--- config.mk ---
export PLATFORM = ihp-sg13g2
export DESIGN_NAME = mux_select_arbiter
export DESIGN_NICKNAME = d
export VERILOG_FILES = /design/src/rtl/mux_select_arbiter.sv
export SDC_FILE = /design/constraint.sdc
export NUM_CORES = 1
export LEC_CHECK = 0
export ABC_AREA = 1
export BUFFER_PORTS_ARGS = -buffer_cell sg13g2_buf_2
export CORE_UTILIZATION = 50
export DETAILED_ROUTE_END_ITERATION = 12
export GPL_TIMING_DRIVEN = 0
export PLACE_DENSITY = 0.68
export SYNTH_ARGS = -nofsm -noshare
export SYNTH_HDL_FRONTEND = slang
export SYNTH_SLANG_ARGS = --single-unit
--- constraint.sdc ---
create_clock -name clk -period 1.3 [get_ports clk]
set_clock_uncertainty 0.2 [all_clocks]
set_input_delay 0.13 -clock clk [delete_from_list [all_inputs] [get_ports clk]]
set_output_delay 0.13 -clock clk [all_outputs]
set_load 0.02 [all_outputs]
--- src/rtl/mux_select_arbiter.sv ---
// mux_select_arbiter
// Round-robin arbiter that shares one NUM_INPUTS:1 mux between NUM_INPUTS
// requesters. A grant is held until the holder strobes done_in, drops its
// request, or has held the mux for MAX_HOLD cycles (0 disables the limit).
// Every release is followed by one dead GAP cycle and one IDLE cycle, so two
// holders never overlap on the mux. All outputs are registered.

module mux_select_arbiter #(
    parameter int unsigned NUM_INPUTS = 4,
    parameter int unsigned MAX_HOLD   = 16,
    parameter int unsigned SEL_W      = $clog2(NUM_INPUTS)
) (
    input  logic                  clk,
    input  logic                  rst_n,
    input  logic [NUM_INPUTS-1:0] req_in,
    input  logic                  done_in,
    output logic [NUM_INPUTS-1:0] grant_out,
    output logic [SEL_W-1:0]      select_out,
    output logic                  busy_out,
    output logic                  timeout_out
);

    // A zero-width counter is illegal, so a disabled limit keeps one bit.
    localparam int unsigned HOLD_W = (MAX_HOLD > 0) ? $clog2(MAX_HOLD + 1) : 1;
    localparam logic [HOLD_W-1:0] HOLD_LAST =
        (MAX_HOLD > 0) ? HOLD_W'(MAX_HOLD - 1) : '0;
    localparam logic [SEL_W-1:0] LAST_IDX = SEL_W'(NUM_INPUTS - 1);

    typedef enum logic [1:0] {
        IDLE,
        GRANT,
        GAP
    } state_t;

    state_t                  state_q,   state_d;
    logic [NUM_INPUTS-1:0]   grant_q,   grant_d;
    logic [SEL_W-1:0]        sel_q,     sel_d;
    logic                    busy_q,    busy_d;
    logic                    timeout_q, timeout_d;
    logic [SEL_W-1:0]        ptr_q,     ptr_d;
    logic [HOLD_W-1:0]       hold_q,    hold_d;

    logic                    win_found;
    logic [SEL_W-1:0]        win_idx;
    logic [SEL_W-1:0]        search_idx;
    int unsigned             search_sum;

    logic                    rel_done;
    logic                    rel_drop;
    logic                    rel_limit;

    // Winner search: first requesting index starting at ptr, wrapping
    // modulo NUM_INPUTS (never produces an index >= NUM_INPUTS).
    always_comb begin
        win_found  = 1'b0;
        win_idx    = '0;
        search_idx = '0;
        search_sum = 0;
        for (int unsigned k = 0; k < NUM_INPUTS; k++) begin
            search_sum = int'(ptr_q) + k;
            if (search_sum >= NUM_INPUTS) begin
                search_sum = search_sum - NUM_INPUTS;
            end
            search_idx = SEL_W'(search_sum);
            if (!win_found && req_in[search_idx]) begin
                win_found = 1'b1;
                win_idx   = search_idx;
            end
        end
    end

    // Release conditions for the current holder (sel_q is the holder index).
    always_comb begin
        rel_done  = done_in;
        rel_drop  = !req_in[sel_q];
        rel_limit = (MAX_HOLD != 0) && (hold_q == HOLD_LAST);
    end

    // Next-state and next-output logic for the IDLE/GRANT/GAP sequence.
    always_comb begin
        state_d   = state_q;
        grant_d   = grant_q;
        sel_d     = sel_q;
        busy_d    = busy_q;
        timeout_d = 1'b0;
        ptr_d     = ptr_q;
        hold_d    = hold_q;
        unique case (state_q)
            IDLE: begin
                if (win_found) begin
                    grant_d          = '0;
                    grant_d[win_idx] = 1'b1;
                    sel_d            = win_idx;
                    busy_d           = 1'b1;
                    hold_d           = '0;
                    state_d          = GRANT;
                end
            end
            GRANT: begin
                if (rel_done || rel_drop || rel_limit) begin
                    grant_d   = '0;
                    busy_d    = 1'b0;
                    ptr_d     = (sel_q == LAST_IDX) ? '0 : sel_q + 1'b1;
                    timeout_d = rel_limit && !rel_done && !rel_drop;
                    state_d   = GAP;
                end else if (hold_q != '1) begin
                    // Saturate so an unlimited grant cannot wrap the count.
                    hold_d = hold_q + 1'b1;
                end
            end
            GAP: begin
                state_d = IDLE;
            end
            default: begin
                state_d = IDLE;
                grant_d = '0;
                busy_d  = 1'b0;
            end
        endcase
    end

    // State and output registers with asynchronous active-low reset.
    always_ff @(posedge clk or negedge rst_n) begin
        if (!rst_n) begin
            state_q   <= IDLE;
            grant_q   <= '0;
            sel_q     <= '0;
            busy_q    <= 1'b0;
            timeout_q <= 1'b0;
            ptr_q     <= '0;
            hold_q    <= '0;
        end else begin
            state_q   <= state_d;
            grant_q   <= grant_d;
            sel_q     <= sel_d;
            busy_q    <= busy_d;
            timeout_q <= timeout_d;
            ptr_q     <= ptr_d;
            hold_q    <= hold_d;
        end
    end

    assign grant_out   = grant_q;
    assign select_out  = sel_q;
    assign busy_out    = busy_q;
    assign timeout_out = timeout_q;

endmodule

---- After elaboration in Yosys (flattened, before gate mapping) ----
Index checks and enable logic that the tools add are counted.
word-level totals
  flip-flop bits (word level) ............. 17
  bits of input ports ..................... 7
  output and inout port bits .............. 8
  word-level logic and storage cells ...... 97
operators by class
  $add $sub $neg .......................... 9
  order comparisons ....................... 11
  equal/unequal tests ..................... 9
  multiplexer cells ....................... 40
  bitwise operators ....................... 1
  reduce and logical (&&, ||, !) cells .... 20
operators by type and width
  cell                                                               count
  two-way mux 2 bit                                                  11
  < comparator 2 x 3 -> 1 bit, second input constant                 6
  two-way mux 5 bit                                                  3
  two-way mux 1 bit                                                  14
  one-hot mux 4 bit (3 select lines)                                 1
  binary-select mux 1 bit (select 2 bit)                             5
  one-hot mux 5 bit (2 select lines)                                 1
  greater-or-equal comparator 3 bit, second input constant           3
  two-way mux 4 bit                                                  2
  != test 2 bit, second input constant                               4
  subtractor 2 x 1 -> 2 bit, second input constant                   4
  adder 2 x 2 -> 3 bit, second input constant                        2
  logical AND 1 bit                                                  6
  AND reduction 2 bit                                                3
  adder 5 x 1 -> 5 bit, second input constant                        1
  == test 5 x 4 -> 1 bit, second input constant                      1
  zero test 1 bit                                                    5
  != test 5 bit, second input constant                               1
  == test 2 bit, second input constant                               2
  one-hot mux 2 bit (2 select lines)                                 1
  AND reduction 4 bit                                                1
  adder 2 x 1 -> 3 bit, second input constant                        1
  greater-or-equal comparator 2 x 3 -> 1 bit, second input constant  1
  one-hot mux 1 bit (3 select lines)                                 1
  other kinds (9)                                                    10

---- Longest topological paths before layout ----
Gate-level depths: netlist of the first run.
  word-level depth ........................ 20
  depth in mapped cells ................... 12
  depth with buffers taken out ............ 12

---- Worst setup path before layout of the first run ----
No wires, ideal clock.
  kind .................................... register -> register
  from .................................... register ptr_q[0]
  to ...................................... register grant_q[0] (netlist: grant_out[0])
  setup time .............................. 117 ps
  arrival time ............................ 905 ps
  required time ........................... 983 ps
  slack ................................... 78 ps
  cell stages (with the launch flop) ...... 11
  buffers on the path ..................... 1
  cells stage by stage .................... dfrbpq_1 buf_16 xnor2_1 nand2_2 inv_2 nor2_2 nand3_1 nand3_1 nor2_2 nand2_1 nand2_1
between the ends
  cells in the longest elaborated chain, start to end .. 20
RTL lines
  item                                                           line  RTL
  start, declared                                                40    logic [SEL_W-1:0] ptr_q, ptr_d;
  start signal, assigned                                         138   ptr_q <= ptr_d;
  branches (longest 20 deep; another with adder 2 x 1 -> 3 bit)  --
  end signal, assigned                                           134   grant_q <= grant_d;
  end, declared                                                  36    logic [NUM_INPUTS-1:0] grant_q, grant_d;
Parallel ways; which one is timed is not known. The select of a mux whose other input is x is not followed.
A chain may end at the register's enable or synchronous reset.

---- Worst setup path after layout of the first run ----
Ends and elaborated chain as after synthesis.

==> results of run 1 <==
-- flip-flops by register name (all words and copies together) (netlist names) --
| name | cells |
|---|---|
| timeout_out | 1 |
| select_out | 2 |
| hold_q | 5 |
| busy_out | 1 |
| grant_out | 4 |
| ptr_q | 2 |
| state_q | 2 |
-- kinds of logic (layout without fill, tap and decap cells) --
kind of cell	Yosys count	in the layout	synth area share, %
flip-flops	17	17	41.7
AO/OA/AOI/OAI	13	13	6.18
XOR/XNOR	3	3	2.18
buffers and inverters	21	69	7.90
AND/OR/NAND/NOR	100	100	42.1
-- synthesized netlist by cell type (2+ instances only) --
| master | instances |
|---|---|
| nand3_1 | 9 |
| nand4_1 | 2 |
| inv_1 | 18 |
| nor2_1 | 15 |
| nand2b_1 | 2 |
| a21oi_1 | 5 |
| nand2_1 | 47 |
| nor2_2 | 8 |
| inv_2 | 2 |
| nand2_2 | 12 |
| xnor2_1 | 2 |
| nor3_1 | 2 |
| dfrbpq_1 | 17 |
| o21ai_1 | 7 |
-- cell type report --
cell class,count,area share (%)
multi-input cells,116,42.7
flip-flops and latches,17,33.1
repair buffers,40,15.3
inverters,20,4.60
clock buffers,5,1.80
plain buffers,1,1.80
clock inverters,3,0.647
-- final timing paths --
path,cells past startpoint,to,startpoint,slack (ps)
worst max-delay path,11,grant_out[0],ptr_q[0],-70
worst min-delay path,2,grant_out[2],grant_out[2],100
worst max register to register,11,grant_out[0],ptr_q[0],-70
worst min register to register,2,grant_out[2],grant_out[2],100
max in group asynchronous,4,hold_q[3],rst_n,130
min in group asynchronous,2,select_out[0],rst_n,280
-- repair_timing --
item	CTS	global route
hold endpoints to repair	3	0
setup endpoints to repair	12	23
hold buffers	2	0
resized for setup	12	16
pin swaps	10	10
setup buffers	13	8
-- per-stage QoR --
step	utilization [%]	setup WS, ps	TNS, ps	cells	instance area [µm²]
after floorplan	-	78.3	0	154	2000
after global placement	55.9	-46.8	-137	168	2120
after detailed placement	56.4	-282	-2700	171	2150
after CTS	63.4	-37.0	-154	194	2410
after global routing	66.4	-169	-1800	202	2520
final	66.4	-67.1	-543	202	2520
-- power by group --
part / total (mW) / internal (mW) / switching [mW]
clock: 0.213 / 0.0835 / 0.130
sequential: 1.07 / 0.968 / 0.101
combinational: 1.46 / 0.639 / 0.820
-- metal layers --
metal	vias up	routed length, µm
Metal1	588	-
Metal2	498	2210
Metal3	25	1620
Metal4	0	143
Metal5	-	0
-- worst min-delay path: stages, from the launching register on --
cell and delay [ps]:
dfrbpq_1 190, nand2_1 40, nand2_1 40
==> flow_summary.toml, run 1 <==
[outcome]
outcome = "complete, but fails checks"
violations = "negative setup slack"

[synthesis]
yosysTopAreaCell = "dfrbpq_1"
syn-cell-area_um2 = 2000
synth-warning-count = 1
yosysTopAreaCellShare_pct = 41.7
ys_seq_area_share_pct = 41.7
synth_top_flop_cell = "dfrbpq_1"
ys_top_cells_by_area = "dfrbpq_1, nand2_1, nand2_2"
syn_inst = 154
syn_area_per_cell_um2 = 13.0
yosysUniqueCellTypes = 20
synth_seq_cells = 17
synth_nets = 161

[timing]
drv_fanout = 0
timing.fmax_mhz = 731
tightest_slew_ps = 235
fin_crit_ps = 1370
whs_ps = 99.9
rsz0062_at_grt = "yes"
fin_crit_sh_pct = 105
maxSlewViolCount = 0
setup_ws_ps = -67.1
slew_headroom_pct = 90.6
hold_viol = 0
setup_violations = 12

[setup_path]
crit_fanout = 8
cpPeakStageDelay_ps = 210
cp.required_ps = 1180
crit_slowest_cell = "dfrbpq_2"
cp.arrival_ps = 1250
critical_path.cell_chain = "buf_16 -> buf_16 -> nor2_2 -> nor2_2 -> nor2_2 -> buf_1 -> o21ai_1 -> buf_1 -> a21oi_2 -> nand2_2 -> nand2_2"
crit_type = "reg -> reg"
end_kind = "flop"
cpMostUsedCell = "nor2_2"
critPathTopFamily = "simple AND/OR/NAND/NOR gates"
start_kind = "flop"
cp_num_buf_inv = 4

[job]
maxCapViolations = 0

[finish]
multi_input_area_um2 = 1080
layout_common_cells = "nand2_1, nand2_2, buf_2, inv_1, buf_1"
layout-drive-gt1-share_pct = 34.2
n_antenna_cell = 0
final_nets = 208
area_growth_syn_to_layout_pct = 26.3
final_common_cell = "nand2_1"
regArea_um2 = 836
fillCellCount = 220

[floorplan]
die_w_um = 98.2
dieArea_um2 = 9650
initial_core_util_pct = 52.5
taps = 0
coreArea_um2 = 3800
rows = 16
die_y_um = 98.2
ioPinCount = 15

[global_route]
grt_pass1_wl_um = 6200
grt_max_degree = 9
grt.metal2_usage_pct = 16.2
grt_pass1_vias = 1054
overflow = 0
use_metal4_pct = 0
antenna_found_initial = 0
use_metal3_pct = 9.01
top_usage_layer = "Metal2"
grt_use_total_pct = 6.08

[cts]
clock-sinks = 17
clkTransAtPathRegs_ps = 60
htreeDepth = 2
clock_latency_ps = 200
clockBufferDepth = 2
cts-root-buf = "buf_2"
tritoncts = "done"
cts_buffers = 5

[pwr]
fin_total_pwr_mw = 2.74
worst_ir_drop_vdd_mv = 12.3
p_per_area_nw_per_um2 = 1090
leakage_nw = 92.4

[place]
port-buffer-count = 14
hpwlAfterDp_um = 2680
globalplace.congestion = 0.471

[route]
vias = 1111
viasPerCell = 5.50
drt-pass1-iter-count = 4
wire_per_inst_um = 19.7
first_iter_violations = 67
ant_nets = 0
route.detailed.drc = 0
wirelength_um = 3980

[worst_hold_path]
hold_class = "reg -> reg"
Note: power is estimated with default switching activity, not from simulation.
==> inputs of run 2 (changes only) <==
GPL_TIMING_DRIVEN = 1   (was 0)
==> flow_summary.toml, run 2 (synthesis gave the netlist of run 1 again) <==
[route]
wirelength_um = 3610
route.detailed.drc = 0
wire_per_inst_um = 17.9
viasPerCell = 5.34
vias = 1074
drt-pass1-iter-count = 4
ant_nets = 0
first_iter_violations = 49

[timing]
maxSlewViolCount = 0
setup_violations = 4
setup_ws_ps = -35.2
hold_viol = 0
fin_crit_ps = 1340
fin_setup_tns_ps = -70.6
fin_crit_sh_pct = 103
timing.fmax_mhz = 749
tightest_slew_ps = 237
rsz0062_at_grt = "yes"
drv_fanout = 0
slew_headroom_pct = 90.6

[floorplan]
ioPinCount = 15
taps = 0
initial_core_util_pct = 52.5
die_y_um = 98.2
die_w_um = 98.2
coreArea_um2 = 3800
dieArea_um2 = 9650
rows = 16

[place]
hpwlAfterDp_um = 2780
globalplace.congestion = 0.472
port-buffer-count = 14
dpl_cell_area_um2 = 2220
dp_cells = 185

[finish]
final_cell_area_um2 = 2410
stdcell_count = 201
layout_common_cells = "nand2_1, buf_2, inv_1, buf_1, nand2_2"
largest_reg_flops = 5
final_common_cell = "nand2_1"
area_growth_syn_to_layout_pct = 20.5
final_nets = 207
fin_util_pct = 63.3
top_register = "hold_q"
fillCellCount = 207
n_antenna_cell = 0
layout-drive-gt1-share_pct = 28.9

[setup_path]
cp.arrival_ps = 1210
cp.required_ps = 1170
start_kind = "flop"
crit_fanout = 8
end_kind = "flop"
crit_type = "reg -> reg"

[global_route]
grt_pass1_wl_um = 6070
grt_use_total_pct = 5.75
grt_pass1_vias = 1099
grt_max_degree = 9
antenna_found_initial = 0
overflow = 0

[pwr]
clkPwrFrac_pct = 7.9
p_per_area_nw_per_um2 = 1060
leakage_nw = 99.2
combPwrFrac_pct = 50.0
p_int_mw = 1.58
power.switching_uw = 964
pwr-share-seq_pct = 42.0
worst_ir_drop_vdd_mv = 7.43
switching_share_pct = 37.8

[cts]
clock_latency_ps = 190
htreeDepth = 2
clock-sinks = 17
clockBufferDepth = 2
cts-root-buf = "buf_2"
tritoncts = "done"
cts_buffers = 5
clkTransAtPathRegs_ps = 60

[job]
maxCapViolations = 0

[outcome]
violations = "negative setup slack"
outcome = "complete, but fails checks"

[worst_hold_path]
hold_class = "reg -> reg"
-- run 2: changes by cell type in the layout (fill, tap and decap cells not counted) --
cell,previous run,this run
nand2_1,35,42
nand2_2,24,17
buf_16,2,0
dfrbpq_1,15,13
dfrbpq_2,2,4
nor2_1,13,15
nor2_2,10,8
nor3_1,0,2
nor3_2,2,0
a21oi_1,4,5
a21oi_2,2,1
buf_8,0,1
-- run 2: path summary, 6_finish.rpt --
| kind | slack, ps | endpoint | from | cells past startpoint |
|---|---|---|---|---|
| worst max-delay path | -40 | grant_out[0] | ptr_q[0] | 11 |
| worst min-delay path | 100 | grant_out[2] | grant_out[2] | 2 |
| worst max register to register | -40 | grant_out[0] | ptr_q[0] | 11 |
| worst min register to register | 100 | grant_out[2] | grant_out[2] | 2 |
| max in group asynchronous | 300 | select_out[1] | rst_n | 3 |
| min in group asynchronous | 290 | grant_out[2] | rst_n | 2 |
-- run 2: final cells by class --
class | instances | area [µm²] | area share [%]
Clock inverter | 3 | 16.3 | 0.678
Inverter | 20 | 116 | 4.82
Multi-Input combinational cell | 116 | 1030 | 42.6
Sequential cell | 17 | 840 | 34.9
Timing Repair Buffer | 40 | 365 | 15.1
Clock buffer | 5 | 45.4 | 1.88
-- run 2: stage by stage --
step	hold WS (ps)	setup slack (ps)	total power, mW
floorplan	27.0	78.3	1.90
global placement	83.7	-15.4	2.19
detailed placement	82.6	-36.4	2.22
CTS	104	6.23	2.47
global route	125	-115	2.75
finish	101	-35.2	2.55
-- run 2: what timing repair did --
item / CTS / global route
pin swaps: 3 / 9
setup buffers: 1 / 5
setup endpoints to repair: 9 / 15
hold endpoints to repair: 3 / 0
resized for setup: 5 / 10
hold buffers: 2 / 0
-- run 2: critical path, stage by stage, from the launching register on --
cell and delay [ps]:
dfrbpq_2 230, buf_1 90, nand2_1 50, nand2_2 70
nor2_2 80, buf_2 90, nor2_1 30, nand2_1 40
nand3_1 120, a21oi_2 110, nand2_1 60, nand2_1 40
-- run 2: per-layer routing --
layer	wire (µm)	vias to the layer above	part of all wire [%]	global-route usage [%]
Metal5	0	-	0	0
Metal4	30	0	0.83	0
Metal3	1590	6	44	9.17
Metal2	1990	485	55	14.5
Metal1	-	583	-	-
-- run 2: power groups by stage --
stage	combinational, mW	sequential, mW	clock (mW)
3_5_place_dp	1.16	1.07	0
4_1_cts	1.20	1.06	0.211
2_1_floorplan	0.808	1.09	0
5_1_grt	1.43	1.09	0.233
3_3_place_gp	1.13	1.06	0
6_report	1.28	1.07	0.202
